File: config.mk
export PLATFORM = ihp-sg13g2
export DESIGN_NAME = muldiv_unit_flat
export DESIGN_NICKNAME = d
export VERILOG_FILES = /design/src/rtl/muldiv_unit_if.sv /design/src/rtl/muldiv_unit.sv /design/src/flat_wrapper.sv
export SDC_FILE = /design/constraint.sdc
export NUM_CORES = 1
export LEC_CHECK = 0
export BUFFER_PORTS_ARGS = -buffer_cell sg13g2_buf_2
export CAP_MARGIN = 20
export CORE_ASPECT_RATIO = 1.1
export CORE_MARGIN = 17
export CORE_UTILIZATION = 56
export DETAILED_ROUTE_END_ITERATION = 10
export GPL_ROUTABILITY_DRIVEN = 0
export GPL_TIMING_DRIVEN = 0
export PLACE_DENSITY = 0.82
export SYNTH_ARGS = -nofsm -noshare
export SYNTH_HDL_FRONTEND = slang
export SYNTH_SLANG_ARGS = --single-unit
File: constraint.sdc
create_clock -name clk -period 2.5 [get_ports clk]
set_input_delay 0.25 -clock clk [delete_from_list [all_inputs] [get_ports clk]]
set_output_delay 0.25 -clock clk [all_outputs]
set_load 0.03 [all_outputs]
File: src/rtl/muldiv_unit_if.sv
// rtl/muldiv_unit_if.sv - start/busy/done request bus for the iterative multiply/divide unit
interface muldiv_unit_if #(
  parameter int WIDTH = 32
);
  logic             start;
  logic [1:0]       op;
  logic [WIDTH-1:0] a;
  logic [WIDTH-1:0] b;
  logic             busy;
  logic             done;
  logic             div0;
  logic [WIDTH-1:0] hi;
  logic [WIDTH-1:0] lo;

  modport master (output start, op, a, b, input busy, done, div0, hi, lo);
  modport slave  (input start, op, a, b, output busy, done, div0, hi, lo);
endinterface

File: src/rtl/muldiv_unit.sv
// rtl/muldiv_unit.sv - iterative radix-2 MULT/MULTU/DIV/DIVU unit with HI/LO result registers
module muldiv_unit #(
  parameter int WIDTH = 32
) (
  input  logic         clk,
  input  logic         rst_n,
  muldiv_unit_if.slave bus
);
  localparam int CW = $clog2(WIDTH + 1);
  localparam logic [CW-1:0] LAST = CW'(WIDTH - 1);

  typedef enum logic [1:0] {S_IDLE, S_CALC, S_FIX} state_t;

  state_t             state_q;
  logic [1:0]         op_q;
  logic [WIDTH-1:0]   a_q;
  logic [WIDTH-1:0]   mag_b_q;
  logic [2*WIDTH:0]   acc_q;
  logic [2*WIDTH:0]   acc_d;
  logic [CW-1:0]      cnt_q;
  logic               qneg_q;
  logic               rneg_q;
  logic               bzero_q;
  logic               busy_q;
  logic               done_q;
  logic               div0_q;
  logic [WIDTH-1:0]   hi_q;
  logic [WIDTH-1:0]   lo_q;
  logic [WIDTH-1:0]   hi_d;
  logic [WIDTH-1:0]   lo_d;
  logic               div0_d;

  logic               a_neg;
  logic               b_neg;
  logic [WIDTH-1:0]   mag_a;
  logic [WIDTH-1:0]   mag_b;

  logic [WIDTH-1:0]   addend;
  logic [WIDTH:0]     mul_sum;
  logic [WIDTH:0]     div_rem;
  logic [WIDTH:0]     div_trial;
  logic               div_ge;
  logic [2*WIDTH-1:0] prod_fix;
  logic [WIDTH-1:0]   quo;
  logic [WIDTH-1:0]   rem;

  // Operands are reduced to magnitudes at acceptance; signs are re-applied at FIX.
  always_comb begin
    a_neg = bus.op[0] & bus.a[WIDTH-1];
    b_neg = bus.op[0] & bus.b[WIDTH-1];
    mag_a = a_neg ? -bus.a : bus.a;
    mag_b = b_neg ? -bus.b : bus.b;
  end

  // Multiply: the low half holds the remaining multiplier bits and shifts right.
  // Divide: the upper W+1 bits hold the partial remainder, quotient bits enter at the bottom.
  always_comb begin
    addend    = acc_q[0] ? mag_b_q : '0;
    mul_sum   = acc_q[2*WIDTH:WIDTH] + {1'b0, addend};
    div_rem   = acc_q[2*WIDTH-1:WIDTH-1];
    div_ge    = div_rem >= {1'b0, mag_b_q};
    div_trial = div_rem - {1'b0, mag_b_q};
    acc_d     = {1'b0, mul_sum, acc_q[WIDTH-1:1]};
    if (op_q[1]) begin
      acc_d = div_ge ? {div_trial, acc_q[WIDTH-2:0], 1'b1} : {acc_q[2*WIDTH-1:0], 1'b0};
    end
  end

  always_comb begin
    prod_fix = qneg_q ? -acc_q[2*WIDTH-1:0] : acc_q[2*WIDTH-1:0];
    quo      = qneg_q ? -acc_q[WIDTH-1:0] : acc_q[WIDTH-1:0];
    rem      = rneg_q ? -acc_q[2*WIDTH-1:WIDTH] : acc_q[2*WIDTH-1:WIDTH];
    hi_d     = prod_fix[2*WIDTH-1:WIDTH];
    lo_d     = prod_fix[WIDTH-1:0];
    div0_d   = 1'b0;
    if (op_q[1]) begin
      if (bzero_q) begin
        hi_d   = a_q;
        lo_d   = '1;
        div0_d = 1'b1;
      end else begin
        hi_d   = rem;
        lo_d   = quo;
      end
    end
  end

  always_ff @(posedge clk or negedge rst_n) begin
    if (!rst_n) begin
      state_q <= S_IDLE;
      op_q    <= '0;
      a_q     <= '0;
      mag_b_q <= '0;
      acc_q   <= '0;
      cnt_q   <= '0;
      qneg_q  <= 1'b0;
      rneg_q  <= 1'b0;
      bzero_q <= 1'b0;
      busy_q  <= 1'b0;
      done_q  <= 1'b0;
      div0_q  <= 1'b0;
      hi_q    <= '0;
      lo_q    <= '0;
    end else begin
      case (state_q)
        S_IDLE: begin
          done_q <= 1'b0;
          if (bus.start) begin
            op_q    <= bus.op;
            a_q     <= bus.a;
            mag_b_q <= mag_b;
            acc_q   <= {{(WIDTH+1){1'b0}}, mag_a};
            qneg_q  <= a_neg ^ b_neg;
            rneg_q  <= a_neg & bus.op[1];
            bzero_q <= (bus.b == '0);
            cnt_q   <= '0;
            busy_q  <= 1'b1;
            state_q <= S_CALC;
          end
        end
        S_CALC: begin
          acc_q <= acc_d;
          cnt_q <= cnt_q + CW'(1);
          if (cnt_q == LAST) begin
            state_q <= S_FIX;
          end
        end
        S_FIX: begin
          hi_q    <= hi_d;
          lo_q    <= lo_d;
          div0_q  <= div0_d;
          done_q  <= 1'b1;
          busy_q  <= 1'b0;
          state_q <= S_IDLE;
        end
        default: state_q <= S_IDLE;
      endcase
    end
  end

  assign bus.busy = busy_q;
  assign bus.done = done_q;
  assign bus.div0 = div0_q;
  assign bus.hi   = hi_q;
  assign bus.lo   = lo_q;
endmodule
File: src/flat_wrapper.sv
// flat-port wrapper written by rule: the top's interface ports become plain ports
module muldiv_unit_flat 
#(
  parameter int WIDTH = 32
)
  (clk, rst_n, bus_start, bus_op, bus_a, bus_b, bus_busy, bus_done, bus_div0, bus_hi, bus_lo);
  muldiv_unit_if #(.WIDTH(WIDTH)) bus_i ();
  input  logic clk;
  input  logic rst_n;
  input wire logic [$bits(bus_i.start)-1:0] bus_start;
  input wire logic [$bits(bus_i.op)-1:0] bus_op;
  input wire logic [$bits(bus_i.a)-1:0] bus_a;
  input wire logic [$bits(bus_i.b)-1:0] bus_b;
  output wire logic [$bits(bus_i.busy)-1:0] bus_busy;
  output wire logic [$bits(bus_i.done)-1:0] bus_done;
  output wire logic [$bits(bus_i.div0)-1:0] bus_div0;
  output wire logic [$bits(bus_i.hi)-1:0] bus_hi;
  output wire logic [$bits(bus_i.lo)-1:0] bus_lo;
  assign bus_i.start = bus_start;
  assign bus_i.op = bus_op;
  assign bus_i.a = bus_a;
  assign bus_i.b = bus_b;
  assign bus_busy = bus_i.busy;
  assign bus_done = bus_i.done;
  assign bus_div0 = bus_i.div0;
  assign bus_hi = bus_i.hi;
  assign bus_lo = bus_i.lo;
  muldiv_unit #(.WIDTH(WIDTH)) u_core (.clk(clk), .rst_n(rst_n), .bus(bus_i));
endmodule
File: ihp-sg13g2_excerpts/config.mk
# From ihp-sg13g2/config.mk (excerpt)
# The design's config.mk overrides what is set with ?=.
export DONT_USE_CELLS += \
sg13g2_lgcp_1 \
sg13g2_sighold \
sg13g2_slgcp_1 \
sg13g2_dfrbp_2
export IO_PLACER_V ?= Metal2
export IO_PLACER_H ?= Metal3
export CORE_MARGIN ?= 17.5
export PLACE_DENSITY ?= 0.65
export MIN_ROUTING_LAYER    ?= Metal2
export MAX_ROUTING_LAYER    ?= Metal5
File: ihp-sg13g2_excerpts/tech.lef
# From ihp-sg13g2/lef/sg13g2_tech.lef (excerpt)
LAYER Metal1
  TYPE ROUTING ;
  DIRECTION HORIZONTAL ;
  PITCH 0.42 ;
  WIDTH 0.16 ;
END Metal1
LAYER Metal2
  TYPE ROUTING ;
  DIRECTION VERTICAL ;
  PITCH 0.48 ;
  WIDTH 0.20 ;
END Metal2
LAYER Metal3
  TYPE ROUTING ;
  DIRECTION HORIZONTAL ;
  PITCH 0.42 ;
  WIDTH 0.20 ;
END Metal3
LAYER Metal4
  TYPE ROUTING ;
  DIRECTION VERTICAL ;
  PITCH 0.48 ;
  WIDTH 0.20 ;
END Metal4
LAYER Metal5
  TYPE ROUTING ;
  DIRECTION HORIZONTAL ;
  PITCH 0.42 ;
  WIDTH 0.20 ;
END Metal5
# From ihp-sg13g2/lef/sg13g2_stdcell.lef (excerpt)
SITE CoreSite
  CLASS CORE ;
  SIZE 0.48 BY 3.78 ;
END CoreSite
File: ihp-sg13g2_excerpts/setRC.tcl
# From ihp-sg13g2/setRC.tcl (excerpt)
# kohm/um and pF/um, for estimates until the routed wires are extracted.
set_layer_rc -layer Metal2 -resistance 2.53519E-03 -capacitance 1.69121E-04
set_layer_rc -layer Metal3 -resistance 1.54329E-03 -capacitance 1.82832E-04
set_layer_rc -layer Metal4 -resistance 6.31424E-04 -capacitance 1.66454E-04
set_layer_rc -layer Metal5 -resistance 6.84051E-04 -capacitance 8.57431E-05
set_wire_rc -signal -resistance 2.07259E-03 -capacitance 1.73072E-04
set_wire_rc -clock -resistance 2.48603E-03 -capacitance 1.44812E-04
File: ihp-sg13g2_excerpts/cells.lib
/* Parts of the Liberty data used for synthesis and timing (excerpt, values as in the source).
   Cells: for some kinds of gate, the type with the most instances after synthesis of run 1. It also
   covers part of the worst setup path after synthesis of run 1. Delay tables are given for some
   arcs of that path, cut to the rows and columns near its slews and loads. Where several tables fit
   an arc's edges, the slowest sets its delay; tables that set no delay on this path are left out.
   Everything else is left out. */
/* ihp-sg13g2/lib/sg13g2_stdcell_typ_1p20V_25C.lib */
library (sg13g2_stdcell_typ_1p20V_25C) {
  delay_model : table_lookup;
  capacitive_load_unit (1,pf);
  leakage_power_unit : "1pW";
  time_unit : "1ns";
  voltage_unit : "1V";
  input_threshold_pct_fall : 50;
  input_threshold_pct_rise : 50;
  nom_temperature : 25;
  nom_voltage : 1.2;
  output_threshold_pct_fall : 50;
  output_threshold_pct_rise : 50;
  slew_lower_threshold_pct_fall : 20;
  slew_lower_threshold_pct_rise : 20;
  slew_upper_threshold_pct_fall : 80;
  slew_upper_threshold_pct_rise : 80;
  operating_conditions (sg13g2_stdcell_typ_1p20V_25C) {
    process : 1;
    temperature : 25;
    voltage : 1.2;
  }
  lu_table_template (TIMING_DELAY_7x7ds1) {
    variable_1 : input_net_transition;
    variable_2 : total_output_net_capacitance;
  }
  cell (sg13g2_buf_1) {
    area : 7.2576;
    cell_leakage_power : 110.317;
    pin (X) {
      direction : "output";
      function : "A";
      max_capacitance : 0.3;
    }
    pin (A) {
      direction : "input";
      capacitance : 0.00226339;
    }
  }
  cell (sg13g2_buf_8) {
    area : 23.5872;
    pin (X) {
      direction : "output";
      function : "A";
      max_capacitance : 2.4;
      timing () {
        related_pin : "A";
        timing_sense : positive_unate;
        timing_type : combinational;
        cell_fall (TIMING_DELAY_7x7ds1) {
          index_1 ("0.0186, 0.0966");
          index_2 ("0.001, 0.1872, 0.312");
          values ( \
            "0.0630408, 0.128584, 0.164302", \
            "0.100198, 0.166951, 0.202729" \
          );
        }
      }
    }
    pin (A) {
      direction : "input";
      capacitance : 0.00856578;
    }
  }
  cell (sg13g2_dfrbpq_1) {
    area : 48.9888;
    cell_leakage_power : 510.516;
    pin (Q) {
      direction : "output";
      function : "IQ";
      max_capacitance : 0.3;
    }
    pin (CLK) {
      direction : "input";
      capacitance : 0.00276968;
    }
    pin (D) {
      direction : "input";
      capacitance : 0.00141962;
    }
    pin (RESET_B) {
      direction : "input";
      capacitance : 0.00508666;
    }
    ff (IQ,IQN) {
      clear : "RESET_B'";
      clocked_on : "CLK";
      next_state : "D";
    }
  }
  cell (sg13g2_nand2_1) {
    area : 7.2576;
    cell_leakage_power : 81.2456;
    pin (Y) {
      direction : "output";
      function : "!(A*B)";
      max_capacitance : 0.3;
    }
    pin (A) {
      direction : "input";
      capacitance : 0.00288593;
    }
    pin (B) {
      direction : "input";
      capacitance : 0.00297812;
    }
  }
  cell (sg13g2_nand3b_1) {
    area : 12.7008;
    pin (Y) {
      direction : "output";
      function : "!(!A_N*B*C)";
      max_capacitance : 0.3;
      timing () {
        related_pin : "B";
        timing_sense : negative_unate;
        timing_type : combinational;
        cell_fall (TIMING_DELAY_7x7ds1) {
          index_1 ("0.174, 0.3294");
          index_2 ("0.001, 0.0234");
          values ( \
            "0.0980159, 0.25704", \
            "0.121287, 0.31072" \
          );
        }
      }
    }
    pin (A_N) {
      direction : "input";
      capacitance : 0.00222256;
    }
    pin (B) {
      direction : "input";
      capacitance : 0.00297309;
    }
    pin (C) {
      direction : "input";
      capacitance : 0.00298984;
    }
  }
  cell (sg13g2_nor3_2) {
    area : 16.3296;
    pin (Y) {
      direction : "output";
      function : "!(A+B+C)";
      max_capacitance : 0.6;
      timing () {
        related_pin : "C";
        timing_sense : negative_unate;
        timing_type : combinational;
        cell_rise (TIMING_DELAY_7x7ds1) {
          index_1 ("0.0186, 0.0966, 0.174");
          index_2 ("0.001, 0.0468");
          values ( \
            "0.0462979, 0.253526", \
            "0.0695274, 0.282839", \
            "0.0837911, 0.313448" \
          );
        }
      }
    }
    pin (A) {
      direction : "input";
      capacitance : 0.00575969;
    }
    pin (B) {
      direction : "input";
      capacitance : 0.0057518;
    }
    pin (C) {
      direction : "input";
      capacitance : 0.00557185;
    }
  }
  cell (sg13g2_nor4_2) {
    area : 21.7728;
    pin (Y) {
      direction : "output";
      function : "!(A+B+C+D)";
      max_capacitance : 0.6;
      timing () {
        related_pin : "A";
        timing_sense : negative_unate;
        timing_type : combinational;
        cell_rise (TIMING_DELAY_7x7ds1) {
          index_1 ("0.0186, 0.0966");
          index_2 ("0.001, 0.0468");
          values ( \
            "0.111204, 0.386114", \
            "0.13666, 0.41212" \
          );
        }
      }
    }
    pin (A) {
      direction : "input";
      capacitance : 0.00575888;
    }
    pin (B) {
      direction : "input";
      capacitance : 0.00571716;
    }
    pin (C) {
      direction : "input";
      capacitance : 0.00567206;
    }
    pin (D) {
      direction : "input";
      capacitance : 0.00553397;
    }
  }
  cell (sg13g2_o21ai_1) {
    area : 9.072;
    cell_leakage_power : 126.64;
    pin (Y) {
      direction : "output";
      function : "!((A1+A2)*B1)";
      max_capacitance : 0.3;
      timing () {
        related_pin : "A2";
        timing_sense : negative_unate;
        timing_type : combinational;
        cell_fall (TIMING_DELAY_7x7ds1) {
          index_1 ("0.0186, 0.0966");
          index_2 ("0.001, 0.0234");
          values ( \
            "0.0393224, 0.133673", \
            "0.0625656, 0.168741" \
          );
        }
      }
    }
    pin (A1) {
      direction : "input";
      capacitance : 0.00337155;
    }
    pin (A2) {
      direction : "input";
      capacitance : 0.0033406;
    }
    pin (B1) {
      direction : "input";
      capacitance : 0.00320963;
    }
  }
  cell (sg13g2_or4_1) {
    area : 14.5152;
    pin (X) {
      direction : "output";
      function : "(A+B+C+D)";
      max_capacitance : 0.3;
      timing () {
        related_pin : "C";
        timing_sense : positive_unate;
        timing_type : combinational;
        cell_fall (TIMING_DELAY_7x7ds1) {
          index_1 ("0.0186, 0.0966");
          index_2 ("0.001, 0.0234");
          values ( \
            "0.166238, 0.252877", \
            "0.191865, 0.279143" \
          );
        }
      }
    }
    pin (A) {
      direction : "input";
      capacitance : 0.00258785;
    }
    pin (B) {
      direction : "input";
      capacitance : 0.00249715;
    }
    pin (C) {
      direction : "input";
      capacitance : 0.00246439;
    }
    pin (D) {
      direction : "input";
      capacitance : 0.00238229;
    }
  }
  cell (sg13g2_xor2_1) {
    area : 14.5152;
    pin (X) {
      direction : "output";
      function : "(A^B)";
      max_capacitance : 0.3;
      timing () {
        related_pin : "B";
        timing_sense : positive_unate;
        timing_type : combinational;
        when : "!A";
        cell_rise (TIMING_DELAY_7x7ds1) {
          index_1 ("0.0186, 0.0966");
          index_2 ("0.001, 0.0234, 0.039");
          values ( \
            "0.0748588, 0.203347, 0.292217", \
            "0.106176, 0.236836, 0.326459" \
          );
        }
      }
    }
    pin (A) {
      direction : "input";
      capacitance : 0.00574527;
    }
    pin (B) {
      direction : "input";
      capacitance : 0.00513561;
    }
  }
}
# Word level (Yosys, flattened, before mapping)

Cells that the tools add are included.

Output and inout bits: 67
Logic and storage cells: 64
Latch bits: 0
Memories: 0
Register bits: 209
Memory bits (writable): 0
Input port bits: 69
ROM bits: 0

Multiply operators: 0
Equality and inequality tests: 5
Reductions and logical operators: 8
Divide/modulo/power cells: 0
Add/sub/neg operators: 8
Bitwise gates (word level): 4
$lt $le $gt $ge: 1
Multiplexer cells: 24
Shifts and indexed selects: 0

Operators by type and width:

| kind                                           | number |
|---|---|
| two-way mux 32 bit                             | 9 |
| two-way mux 65 bit                             | 3 |
| case mux 65 bit (2 select lines)               | 1 |
| negator 32 bit                                 | 4 |
| two-way mux 64 bit                             | 1 |
| negator 64 bit                                 | 1 |
| adder 33 x 32 -> 33 bit                        | 1 |
| greater-or-equal comparator 33 x 32 -> 1 bit   | 1 |
| subtractor 33 x 32 -> 33 bit                   | 1 |
| zero test 32 bit                               | 1 |
| case mux 6 bit (2 select lines)                | 1 |
| AND reduction 2 bit                            | 4 |
| adder 6 x 1 -> 6 bit (second input constant)   | 1 |
| == test 6 x 5 -> 1 bit (second input constant) | 1 |
| two-way mux 6 bit                              | 1 |
| two-way mux 2 bit                              | 2 |
| case mux 1 bit (2 select lines)                | 2 |
| case mux 2 bit (2 select lines)                | 1 |
| nonzero test 2 bit                             | 2 |
| AND 1 bit                                      | 3 |
| two-way mux 1 bit                              | 3 |
| == test 2 x 1 -> 1 bit (second input constant) | 1 |
| == test 2 bit (second input constant)          | 1 |
| zero test 2 bit                                | 1 |
| 3 further kinds                                | 3 |

# Longest topological paths before layout

Gate-level depths: netlist of run 1.

Depth in word-level cells: 4
Depth in mapped cells: 21
Gate-level depth less buffers: 13

# Least setup slack after synthesis of run 1

Ideal clock, no wire load.

Kind: input to register
Start: input bus_a[1]
End: register u_core.acc_q[30]
Library setup time: 0.126 ns
Arrival time: 2.343 ns
Buffers on the path: 6
Required time: 2.374 ns
Setup slack: 0.031 ns
Stages: 19
Path through: buf_8 > nor4_2 > nand4_1 > nor4_2 > nand3b_1 > buf_4 > or4_1 > buf_2 > or3_1 > buf_4 > or4_1 > buf_4 > or4_1 > buf_4 > nor3_2 > nand2b_2 > nand2_2 > xor2_1 > o21ai_1

Longest elaborated chain between the ends: 4

Ends and longest elaborated chain:

| element                          | line               | text |
|---|---|---|
| start: declaration               | flat_wrapper.sv:12 | `input wire logic [$bits(bus_i.a)-1:0] bus_a;` |
| negator 32 bit                   | muldiv_unit.sv:51  | `mag_a = a_neg ? -bus.a : bus.a;` |
| two-way mux 32 bit               | muldiv_unit.sv:51  |  |
| two-way mux 65 bit               | muldiv_unit.sv:108 | `if (bus.start) begin` |
| case mux 65 bit (2 select lines) | muldiv_unit.sv:105 | `case (state_q)` |
| end signal: assignment           | muldiv_unit.sv:112 | `acc_q <= {{(WIDTH+1){1'b0}}, mag_a};` |
| end: declaration                 | muldiv_unit.sv:18  | `logic [2*WIDTH:0] acc_q;` |

Every way passes these cells. The select of a mux whose other input is x is not followed.
A chain may end at the register's enable or synchronous reset.

# Worst setup path in the final report of run 1

Start: register u_core.acc_q[2]
End: register u_core.hi_q[17] (netlist: u_core.bus.hi[17])

Longest elaborated chain between the ends: 3

Ends and longest elaborated chain:

| element                | line               | text |
|---|---|---|
| negator 64 bit         | muldiv_unit.sv:70  | `prod_fix = qneg_q ? -acc_q[2*WIDTH-1:0] : acc_q[2*WIDTH-1:0];` |
| two-way mux 64 bit     | muldiv_unit.sv:70  |  |
| two-way mux 32 bit     | muldiv_unit.sv:76  | `if (op_q[1]) begin` |
| end signal: assignment | muldiv_unit.sv:129 | `hi_q <= hi_d;` |
| end: declaration       | muldiv_unit.sv:27  | `logic [WIDTH-1:0] hi_q;` |

Every way passes these cells.

# Use of the excerpt's cells after synthesis of run 1

Cells by type:

| library cell     | number | area of all instances (µm²) |
|---|---|---|
| o21ai_1          | 317    | 2,875.8 |
| nand2_1          | 294    | 2,133.7 |
| buf_1            | 245    | 1,778.1 |
| dfrbpq_1         | 208    | 10,189.7 |
| xor2_1           | 82     | 1,190.2 |
| or4_1            | 18     | 261.3 |
| nor4_2           | 9      | 196.0 |
| nand3b_1         | 8      | 101.6 |
| buf_8            | 5      | 117.9 |
| nor3_2           | 4      | 65.3 |
| other types (27) | 1,236  | 12,818.4 |
| all cells        | 2,426  | 31,728.1 |

# Cell delays on the worst setup path before layout of run 1

Ideal clock, no wire load.

Kind: input to register
Arrival at the input port: 0.2500 ns

Arcs:

| library cell | pins    | edges        | input transition (ns) | load capacitance (pF) | cell delay (ns) | output arrival (ns) |
|---|---|---|---|---|---|---|
| buf_8        | A to X  | fall to fall | 0.0000                | 0.0206                | 0.0610          | 0.3110 |
| nor4_2       | A to Y  | fall to rise | 0.0227                | 0.0087                | 0.1589          | 0.4699 |
| nand4_1      | C to Y  | rise to fall | 0.1352                | 0.0104                | 0.1924          | 0.6624 |
| nor4_2       | D to Y  | fall to rise | 0.1556                | 0.0122                | 0.1699          | 0.8322 |
| nand3b_1     | B to Y  | rise to fall | 0.1757                | 0.0036                | 0.1164          | 0.9486 |
| buf_4        | A to X  | fall to fall | 0.0748                | 0.0115                | 0.0968          | 1.0454 |
| or4_1        | C to X  | fall to fall | 0.0259                | 0.0026                | 0.1747          | 1.2201 |
| buf_2        | A to X  | fall to fall | 0.0407                | 0.0083                | 0.0812          | 1.3013 |
| or3_1        | C to X  | fall to fall | 0.0271                | 0.0036                | 0.1242          | 1.4256 |
| buf_4        | A to X  | fall to fall | 0.0360                | 0.0147                | 0.0803          | 1.5059 |
| or4_1        | C to X  | fall to fall | 0.0270                | 0.0036                | 0.1788          | 1.6847 |
| buf_4        | A to X  | fall to fall | 0.0438                | 0.0111                | 0.0816          | 1.7663 |
| or4_1        | D to X  | fall to fall | 0.0246                | 0.0036                | 0.1526          | 1.9189 |
| buf_4        | A to X  | fall to fall | 0.0438                | 0.0114                | 0.0818          | 2.0007 |
| nor3_2       | C to Y  | fall to rise | 0.0248                | 0.0087                | 0.0831          | 2.0837 |
| nand2b_2     | B to Y  | rise to fall | 0.0923                | 0.0086                | 0.0675          | 2.1512 |
| nand2_2      | B to Y  | fall to rise | 0.0511                | 0.0052                | 0.0414          | 2.1927 |
| xor2_1       | B to X  | rise to rise | 0.0381                | 0.0035                | 0.0972          | 2.2899 |
| o21ai_1      | A2 to Y | rise to fall | 0.0574                | 0.0014                | 0.0528          | 2.3427 |

Arrival time: 2.3427 ns
Required time: 2.3736 ns
Setup slack: 0.0308 ns

==> flow_metrics.py, run 1 <==
metrics = {
    "power_and_ir_drop": {
        "p_per_area_mw_per_mm2": 615.1,
        "p_comb_frac": 0.592,
        "power_frac_seq": 0.289,
        "fin_total_pwr_uw": 23250,
        "pwr-share-clk": 0.120,
        "p_int_uw": 13830,
        "power_leakage_uw": 1.391,
        "vdd_drop_max_v": 0.01749,
        "sw_frac_of_total": 0.4049,
        "switchingPower_uw": 9412,
    },
    "worst_hold_path": {
        "hold_class": "in -> reg",
        "worstHoldStart": "bus_op[1]",
    },
    "drt": {
        "route.metal3.wl_um": 37940,
        "wl_um": 98550,
        "routedWlPerCell_um": 34.45,
        "remaining_drc_errors": 0,
        "routed-via-count": 20360,
        "ant_nets": 0,
        "drt-metal2-wl_um": 41770,
        "wl_metal4_um": 18160,
        "drt_iter0_drc": 2180,
        "viasPerCell": 7.117,
        "drt_first_pass_iters": 5,
    },
    "synthesis": {
        "ys_seq_elements": 208,
        "synth_common_cells": "o21ai_1 (317), nand2_1 (294), buf_1 (245), dfrbpq_1 (208), xnor2_1 (164)",
        "synth_most_common_cell": "o21ai_1",
        "ys.flop_type": "dfrbpq_1",
        "synthCells": 2426,
        "yosysTopAreaCellShare": 0.3212,
        "syn_nets": 2495,
        "netlist_area_sq_mm": 0.03173,
        "syn_avg_cell_area_sq_um": 13.08,
        "yosys.area.top_type": "dfrbpq_1",
        "ys_seq_area_frac": 0.3212,
        "synthTopCellsByArea": "dfrbpq_1 (32%), o21ai_1 (9.1%), xnor2_1 (7.5%)",
        "ys_warn_count": 1,
        "ys_types": 37,
    },
    "floorplan": {
        "taps": 0,
        "rows": 65,
        "die_x_um": 261.0,
        "initial_core_util": 0.5700,
        "dieArea_sq_mm": 0.07403,
        "fp.dieH_um": 283.7,
        "pin_count": 136,
        "coreArea_sq_mm": 0.05567,
    },
    "worst_setup_path": {
        "cpPeakStageDelay_ps": 230,
        "cp-startpoint": "u_core.acc_q[2]",
        "regToRegSetupSlack_ps": -400,
        "crit_top_cell": "buf_16",
        "arrival_ps": 3070,
        "critPathKind": "reg -> reg",
        "startpoint_type": "flip-flop",
        "r2r-start": "u_core.acc_q[2]",
        "crit_required_ps": 2670,
        "cp_slowest_cell": "or4_1",
        "critPathCaptureType": "flip-flop",
        "worst-path-max-fanout": 6,
        "path_cells": "buf_8, or4_1, nor4_2, nand4_1, nor4_2, nand4_1, buf_4, or4_1, or4_1, buf_8, buf_16, buf_16, buf_16, buf_16, buf_16, buf_4, buf_16, o21ai_1, nor2_1, nor2_1, o21ai_1",
    },
    "placed_design": {
        "postPlaceCellArea_sq_mm": 0.03425,
        "place_ws_ps": -1403,
        "dp_hpwl_um": 75560,
        "dp.cells": 2743,
        "port-buffer-count": 117,
    },
    "global_routing": {
        "grt_overflow": 0,
        "grtUsageTotal": 0.1641,
        "grt_max_degree": 9,
        "grt_pass1_vias": 18290,
        "antenna_found_initial": 0,
        "grt_pass1_wl_um": 139100,
    },
    "timing": {
        "worst_pin_slew_ps": 453.6,
        "timing.final.hold_violations": 0,
        "fmax_mhz": 345.2,
        "period_minus_slack_ps": 2897,
        "drv_fanout": 0,
        "fin_worst_skew_ps": 19.03,
        "finalCritPeriodShare": 1.159,
        "rsz0062_at_grt": "true",
        "drv_slew": 0,
        "finalSetupViolCount": 34,
        "fin_ws_ps": -397.2,
        "slew_headroom": 0.8191,
    },
    "clocking": {
        "clock_latency_ps": 320,
        "path_clk_slew_ps": 30,
        "cts_sinks": 208,
        "cts_buffers": 31,
        "clockBufferDepth": 3,
        "htreeDepth": 2,
        "clockRootBuffer": "buf_8",
        "cts_tree": "built",
    },
    "final_layout": {
        "syn_to_final_growth_pct": 19.10,
        "layout-drive-gt1-share": 0.1412,
        "diodes": 0,
        "fill_cells": 2649,
        "nNetsFinal": 2930,
        "fin_area_sq_mm": 0.03779,
        "fin_cells": 2861,
    },
    "run_status": {
        "violations": "negative setup slack",
        "status": "finished, violations left",
    },
    "run": {
        "cap_violations": 0,
    },
}
==> power by group through the flow <==
stage | Sequential, uW | Clock, uW | Combinational [uW]
after floorplan | 6570 | 0 | 8480
after global placement | 6610 | 0 | 10800
after CTS | 6590 | 2760 | 12400
after global routing | 6760 | 2880 | 14700
after detailed placement | 6600 | 0 | 11800
final | 6710 | 2780 | 13800
==> through the flow <==
stage | util | hold slack (ps) | setup TNS [ps]
floorplan | - | 259.2 | 0
global placement | 0.5891 | 271.8 | -115800
detailed placement | 0.6152 | 277.9 | -50780
CTS | 0.6579 | 124.5 | -9319
global route | 0.6789 | 112.8 | -14040
finish | 0.6789 | 136.1 | -8830
==> critical path: cells and delay by family, from the launching register on <==
kind	cells	cell delay, ps
buf+inv	10	800
simple gates	9	1570
compound gates	2	200
flops	1	180
==> final timing paths <==
check                                     to  cells after the start
max                        u_core.bus.hi[17]                     21
min                            u_core.rneg_q                      3
max reg2reg                u_core.bus.hi[17]                     21
min reg2reg                u_core.bus.hi[23]                      2
max in group asynchronous    u_core.acc_q[8]                      5
min in group asynchronous  u_core.bus.hi[27]                      2
==> logic make-up (layout without fill, tap and decap cells) <==
| kind of cell | count (synthesis) | after routing | share of synthesized area |
|---|---|---|---|
| compound gates | 623 | 623 | 0.1931 |
| xor+xnor | 246 | 246 | 0.1125 |
| buf+inv | 438 | 873 | 0.1045 |
| flops | 208 | 208 | 0.3212 |
| mux | 63 | 63 | 0.03666 |
| simple gates | 848 | 848 | 0.2320 |
==> sequential cells by signal (all words and copies together) (netlist names) <==
name	flops
u_core.op_q	1
u_core.a_q	32
u_core.bzero_q	1
u_core.qneg_q	1
u_core.state_q	2
u_core.bus.hi	32
u_core.bus.done	1
u_core.bus.div0	1
u_core.rneg_q	1
u_core.bus.busy	1
u_core.acc_q	65
u_core.bus.lo	32
u_core.mag_b_q	32
u_core.cnt_q	6
==> final cells by class <==
| cell class | count | area (sq um) | area share |
|---|---|---|---|
| plain buffers | 298 | 2796 | 0.07398 |
| clock buffers | 33 | 1388 | 0.03673 |
| inverters | 116 | 653.2 | 0.01728 |
| multi-input cells | 1780 | 18580 | 0.4917 |
| flip-flops and latches | 208 | 10210 | 0.2700 |
| repair buffers | 426 | 4168 | 0.1103 |
==> cells in the final DEF (no fill, tap or decap), drive strengths merged <==
master  instances
nor2b          35
or2            46
nand3          70
mux2           62
xnor2         164
or3            17
a21oi         136
and4            5
dfrbpq        208
nor2          147
or4            18
a22oi         104
and2           35
nand4          13
a221oi         25
and3           10
o21ai         317
inv           116
mux4            1
xor2           82
nand2         295
nand3b          8
a21o           41
buf           757
nor4           26
nand2b         69
nor3           54
==> layer usage <==
layer / vias up / global-route usage / share of wire
Metal3: 1871 / 0.2272 / 0.38
Metal5: - / 0 / 0.0069
Metal4: 123 / 0.05637 / 0.18
Metal2: 9216 / 0.3982 / 0.42
Metal1: 9152 / - / -
==> timing repair <==
action | in CTS | in global routing
setup buffers | 45 | 66
resized for setup | 123 | 138
hold buffers | 0 | 0
endpoints found under the setup margin | 70 | 69
pin swaps | 65 | 97
cloned | 0 | 0
No activity file was read; power rests on OpenSTA's default activity.
==> inputs of run 2 (changes only) <==
Settings changed: ABC_AREA from default to 1.
==> run 2 against run 1 <==
Combinational power grew 3%. Flip-flop and latch count is the same. Global-route usage is 0.20 points lower. Area after synthesis decreased by 12%. Cell count increased by 3.0%. Highest routed layer unchanged. Critical endpoint is now u_core.bus.hi[29]. Sequential share of layout area grew 1.4 points. Count of clock-buffer cells in the layout is the same. Critical path depth increased by 18. Largest power group unchanged. The flow still finishes with violations (negative setup slack). Worst setup slack worse by 1100 ps. Synthesized cell count shrank 5.4%.
==> flow_metrics.py, run 2 <==
metrics = {
    "run_status": {
        "status": "finished, violations left",
        "violations": "negative setup slack",
    },
    "floorplan": {
        "pin_count": 136,
        "die_x_um": 247.0,
        "dieArea_sq_mm": 0.06629,
        "fp.dieH_um": 268.3,
        "coreArea_sq_mm": 0.04903,
        "taps": 0,
        "initial_core_util": 0.5702,
        "rows": 61,
    },
    "timing": {
        "worst_pin_slew_ps": 390.5,
        "period_minus_slack_ps": 3995,
        "fmax_mhz": 250.3,
        "drv_fanout": 0,
        "finalSetupViolCount": 87,
        "timing.final.hold_violations": 0,
        "slew_headroom": 0.8442,
        "finalCritPeriodShare": 1.598,
        "fin_ws_ps": -1495,
        "fin_worst_skew_ps": 14.82,
        "fin_tns_setup_ps": -79420,
        "drv_slew": 0,
        "rsz0062_at_grt": "true",
    },
    "worst_hold_path": {
        "hold-path-endpoint": "u_core.a_q[30]",
        "worstHoldStart": "bus_a[30]",
        "whs_path_depth": 3,
        "hold_class": "in -> reg",
    },
    "global_routing": {
        "gr-usage-metal2": 0.3896,
        "grt_busiest_layer": "Metal2",
        "grt_pass1_vias": 17150,
        "metal4_usage": 0.05337,
        "grtUsageTotal": 0.1621,
        "grt_pass1_wl_um": 123500,
        "grtUsagemetal3": 0.2286,
        "antenna_found_initial": 0,
        "grt_overflow": 0,
        "grt_max_degree": 9,
    },
    "worst_setup_path": {
        "cp_slowest_cell": "dfrbpq_2",
        "arrival_ps": 4170,
        "critPathCaptureType": "flip-flop",
        "r2r-start": "u_core.acc_q[0]",
        "cp_top_family": "simple AND/OR/NAND/NOR gates",
        "crit_top_cell": "nor2_2",
        "worst-path-max-fanout": 4,
        "cpPeakStageDelay_ps": 190,
        "crit_buf_inv": 6,
        "regToRegSetupSlack_ps": -1490,
        "crit-reg2reg-capture": "u_core.bus.hi[29]",
        "reg2reg_depth": 39,
        "crit_required_ps": 2670,
        "critPathKind": "reg -> reg",
        "startpoint_type": "flip-flop",
    },
    "synthesis": {
        "synthTopCellsByArea": "dfrbpq_1 (36%), a21oi_1 (9.4%), nand2_1 (8.1%)",
        "synth_common_cells": "inv_1 (313), nand2_1 (313), a21oi_1 (291), o21ai_1 (225), nor2_1 (223)",
        "ys.flop_type": "dfrbpq_1",
        "ys_seq_area_frac": 0.3645,
        "ys_seq_elements": 208,
        "syn_nets": 2365,
        "synthCells": 2296,
        "yosysTopAreaCellShare": 0.3645,
        "syn_avg_cell_area_sq_um": 12.18,
        "netlist_area_sq_mm": 0.02796,
        "yosys.area.top_type": "dfrbpq_1",
        "ys_types": 34,
        "ys_warn_count": 1,
    },
    "clocking": {
        "clock_latency_ps": 320,
        "htreeDepth": 2,
        "cts_sinks": 208,
        "path_clk_slew_ps": 30,
        "cts_hold_buf": 0,
        "cts_buffers": 31,
        "clockBufferDepth": 3,
        "cts_tree": "built",
        "clockRootBuffer": "buf_8",
    },
    "power_and_ir_drop": {
        "vdd_drop_max_v": 0.01848,
        "p_per_area_mw_per_mm2": 666.7,
        "power_leakage_uw": 1.084,
    },
    "final_layout": {
        "diodes": 0,
        "layout-drive-gt1-share": 0.1571,
        "mostFrequentLayoutCells": "buf_1 (578), inv_1 (289), a21oi_1 (255), nand2_1 (234), o21ai_1 (225)",
        "fill_cells": 2275,
        "top_register": "u_core.acc_q",
        "nNetsFinal": 3016,
        "largest_reg_flops": 65,
        "syn_to_final_growth_pct": 28.28,
        "layout_commonest_cell": "buf_1",
    },
    "placed_design": {
        "dp_hpwl_um": 65160,
        "port-buffer-count": 130,
        "place_ws_ps": -1688,
    },
    "drt": {
        "drt_iter0_drc": 2004,
        "routed-via-count": 19520,
        "routedWlPerCell_um": 30.32,
        "viasPerCell": 6.624,
        "remaining_drc_errors": 0,
        "drt_first_pass_iters": 5,
        "wl_um": 89350,
        "ant_nets": 0,
    },
    "run": {
        "cap_violations": 0,
    },
}
run 2: how the worst max path moves through the flow:
stage	from	end	slack (ps)	cells after the start
after CTS	u_core.acc_q[0]	u_core.bus.hi[29]	-1380	39
after global placement	u_core.acc_q[0]	u_core.bus.hi[29]	-1390	37
after detailed placement	u_core.acc_q[31]	u_core.acc_q[59]	-1690	40
final	u_core.acc_q[0]	u_core.bus.hi[29]	-1490	39
after floorplan	u_core.acc_q[0]	u_core.bus.hi[29]	-650	37
after global routing	u_core.acc_q[0]	u_core.bus.hi[29]	-1680	39
run 2: kinds of logic (layout without fill, tap and decap cells):
logic type / after synthesis / in the layout / synth area share
simple gates: 864 / 864 / 0.2533
compound gates: 632 / 632 / 0.2134
buf+inv: 483 / 1134 / 0.1116
flops: 208 / 208 / 0.3645
xor+xnor: 105 / 105 / 0.05452
mux: 4 / 4 / 0.002596
run 2: per-stage QoR:
stage	std cells	power, uW	hold slack [ps]	instance area (sq um)	util
6_report	2947	23910	131.6	35860	0.7315
5_1_grt	2947	25110	124.8	35860	0.7315
4_1_cts	2771	21510	122.3	33510	0.6835
3_5_place_dp	2575	17410	271.7	30600	0.6241
3_3_place_gp	2426	16580	265.9	29520	0.6020
2_1_floorplan	2296	14280	253.2	28340	-
run 2: repair_timing:
| item | in CTS | in global routing |
|---|---|---|
| pin swaps | 24 | 99 |
| hold endpoints to repair | 0 | 0 |
| resized for setup | 56 | 183 |
| setup endpoints to repair | 87 | 93 |
| setup buffers | 186 | 221 |
run 2: layer usage:
metal / routed length [um] / share of wire
Metal3: 34800 / 0.39
Metal5: 291 / 0.0033
Metal4: 15820 / 0.18
Metal2: 38440 / 0.43
run 2: layout make-up:
| type | instances | area, sq um | share of cell area |
|---|---|---|---|
| sequential | 208 | 10200 | 0.2845 |
| buffer | 158 | 1390 | 0.03875 |
| inverter | 321 | 1921 | 0.05358 |
| timing repair buffer | 622 | 5670 | 0.1581 |
| clock buffer | 33 | 1388 | 0.03870 |
| multi-input combinational | 1605 | 15290 | 0.4263 |
run 2: worst register-to-register path, delay by kind of cell (launching register included):
family / cells / stage delay [ps]
DFF: 1 / 190
buffers and inverters: 6 / 410
AOI/OAI and AO/OA: 4 / 430
and+or+nand+nor: 29 / 2850
run 2: report_power, final:
| part | switching (uW) | internal [uW] |
|---|---|---|
| clock | 1020 | 1760 |
| sequential | 504 | 6400 |
| combinational | 8500 | 5720 |
| total | 10000 | 13900 |
==> inputs of run 3 (changes only) <==
Settings changed: CORE_UTILIZATION 56 to 50, PLACE_DENSITY 0.82 to 0.72.
==> run 3 against run 2 <==
The run still ends with negative setup slack unresolved. Clock power barely moved. Combinational power barely moved. Critical path depth rose by 2. Non-clock buffer count rose by 35. Largest cell class unchanged.
==> flow_metrics.py, run 3 (synthesis gave the netlist of run 2 again) <==
metrics = {
    "timing": {
        "timing.final.hold_violations": 0,
        "fin_hold_ws_ps": 135.9,
        "finalCritPeriodShare": 1.612,
        "worst_pin_slew_ps": 410.5,
        "finalSetupViolCount": 89,
        "rsz0062_at_grt": "true",
        "drv_slew": 0,
        "drv_fanout": 0,
        "fin_worst_skew_ps": 21.17,
        "period_minus_slack_ps": 4031,
        "fmax_mhz": 248.1,
        "slew_headroom": 0.8363,
        "fin_ws_ps": -1531,
    },
    "drt": {
        "remaining_drc_errors": 0,
        "routedWlPerCell_um": 30.66,
        "drt-metal2-wl_um": 40380,
        "drt_iter0_drc": 1800,
        "wl_metal4_um": 14430,
        "route.metal3.wl_um": 36170,
        "routed-via-count": 19490,
        "drt_first_pass_iters": 7,
        "wl_um": 91440,
        "ant_nets": 0,
        "viasPerCell": 6.535,
    },
    "run_status": {
        "status": "finished, violations left",
        "violations": "negative setup slack",
    },
    "global_routing": {
        "antenna_found_initial": 0,
        "grt_pass1_vias": 18760,
        "grt_overflow": 0,
        "grtUsageTotal": 0.1634,
        "grt_max_degree": 9,
        "grt_pass1_wl_um": 138400,
    },
    "floorplan": {
        "initial_core_util": 0.5055,
        "die_x_um": 259.5,
        "coreArea_sq_mm": 0.05531,
        "fp.dieH_um": 282.0,
        "pin_count": 136,
        "rows": 65,
        "dieArea_sq_mm": 0.07317,
        "taps": 0,
    },
    "worst_setup_path": {
        "cp-startpoint": "u_core.acc_q[0]",
        "crit-reg2reg-capture": "u_core.bus.hi[29]",
        "critPathCapture": "u_core.bus.hi[29]",
        "cpPeakStageDelay_ps": 230,
        "crit_buf_inv": 8,
        "regToRegSetupSlack_ps": -1530,
        "cp_top_family": "simple AND/OR/NAND/NOR gates",
        "startpoint_type": "flip-flop",
        "cp_slowest_cell": "dfrbpq_2",
        "worst-path-max-fanout": 2,
        "reg2reg_depth": 41,
        "critPathKind": "reg -> reg",
        "crit_top_cell": "nor2_2",
        "critical_path_depth": 41,
        "r2r-start": "u_core.acc_q[0]",
        "arrival_ps": 4210,
        "crit_required_ps": 2680,
        "critPathCaptureType": "flip-flop",
    },
    "worst_hold_path": {
        "whs_path_depth": 3,
        "hold_class": "in -> reg",
    },
    "clocking": {
        "cts_buffers": 31,
        "clock_latency_ps": 320,
        "path_clk_slew_ps": 30,
        "clockRootBuffer": "buf_8",
        "clockBufferDepth": 3,
        "cts_hold_buf": 0,
        "htreeDepth": 2,
        "cts_tree": "built",
        "cts_sinks": 208,
    },
    "final_layout": {
        "top_register": "u_core.acc_q",
        "layout-drive-gt1-share": 0.1593,
        "syn_to_final_growth_pct": 29.58,
        "largest_reg_flops": 65,
        "mostFrequentLayoutCells": "buf_1 (612), inv_1 (289), a21oi_1 (250), nand2_1 (227), o21ai_1 (225)",
        "layout_commonest_cell": "buf_1",
        "diodes": 0,
        "nNetsFinal": 3051,
    },
    "placed_design": {
        "port-buffer-count": 130,
        "dp_hpwl_um": 66280,
        "place_ws_ps": -1878,
    },
    "power_and_ir_drop": {
        "p_per_area_mw_per_mm2": 657.6,
        "power_leakage_uw": 1.446,
        "vdd_drop_max_v": 0.02813,
    },
    "run": {
        "cap_violations": 0,
    },
}
## run 3: cell types whose count changed in the layout (fill, tap and decap cells not counted), moves of 5 or more
cell / change
buf_1: +34
a21oi_1: -5
nand2_1: -7
nand2_2: +7
a21oi_2: +5
## run 3: stage by stage
stage / setup TNS, ps / area, sq um / cells / total power (uW) / util
2_1_floorplan: -16350 / 28340 / 2296 / 14280 / -
3_3_place_gp: -173430 / 29520 / 2426 / 16710 / 0.5337
3_5_place_dp: -95840 / 30590 / 2574 / 17450 / 0.5531
4_1_cts: -69960 / 36280 / 3093 / 22430 / 0.6559
5_1_grt: -107690 / 36230 / 2982 / 25150 / 0.6550
6_report: -83920 / 36230 / 2982 / 23820 / 0.6550
## run 3: tightest hold or removal path, stage by stage
cell     delay, ps
buf_8           50
xnor2_1         70
a21oi_1         50
## run 3: area by class of cell
cell class,count,area [sq um]
Buffer,156,1321
Clock buffer,33,1388
Fill cell,2795,19080
Inverter,321,1925
Multi-Input combinational cell,1605,15340
Sequential cell,208,10200
Timing Repair Buffer,659,6051
## run 3: where the power goes
part	switching [uW]	total, uW	internal, uW
Sequential	497	6900	6400
Combinational	8390	14100	5720
Clock	1050	2810	1760
## run 3: worst min-delay path by stage
stage / slack [ps] / endpoint / start
6_report: 140 / u_core.mag_b_q[2] / bus_b[2]
5_1_grt: 120 / u_core.a_q[1] / bus_a[1]
4_1_cts: 120 / u_core.a_q[12] / bus_a[12]
3_5_place_dp: 280 / u_core.cnt_q[2] / u_core.cnt_q[2]
3_3_place_gp: 270 / u_core.state_q[1] / u_core.cnt_q[5]
2_1_floorplan: 250 / u_core.state_q[1] / u_core.cnt_q[5]
## run 3: layer usage
metal	GRT usage	vias up	share of wire
Metal5	0.0008366	-	0.0050
Metal2	0.3949	8888	0.44
Metal1	-	9060	-
Metal3	0.2284	1500	0.40
Metal4	0.05433	39	0.16
## run 3: what timing repair did
item / in CTS / in global routing
resized for setup: 127 / 143
endpoints found under the setup margin: 88 / 98
hold endpoints to repair: 0 / 0
setup buffers: 508 / 103
pin swaps: 51 / 96
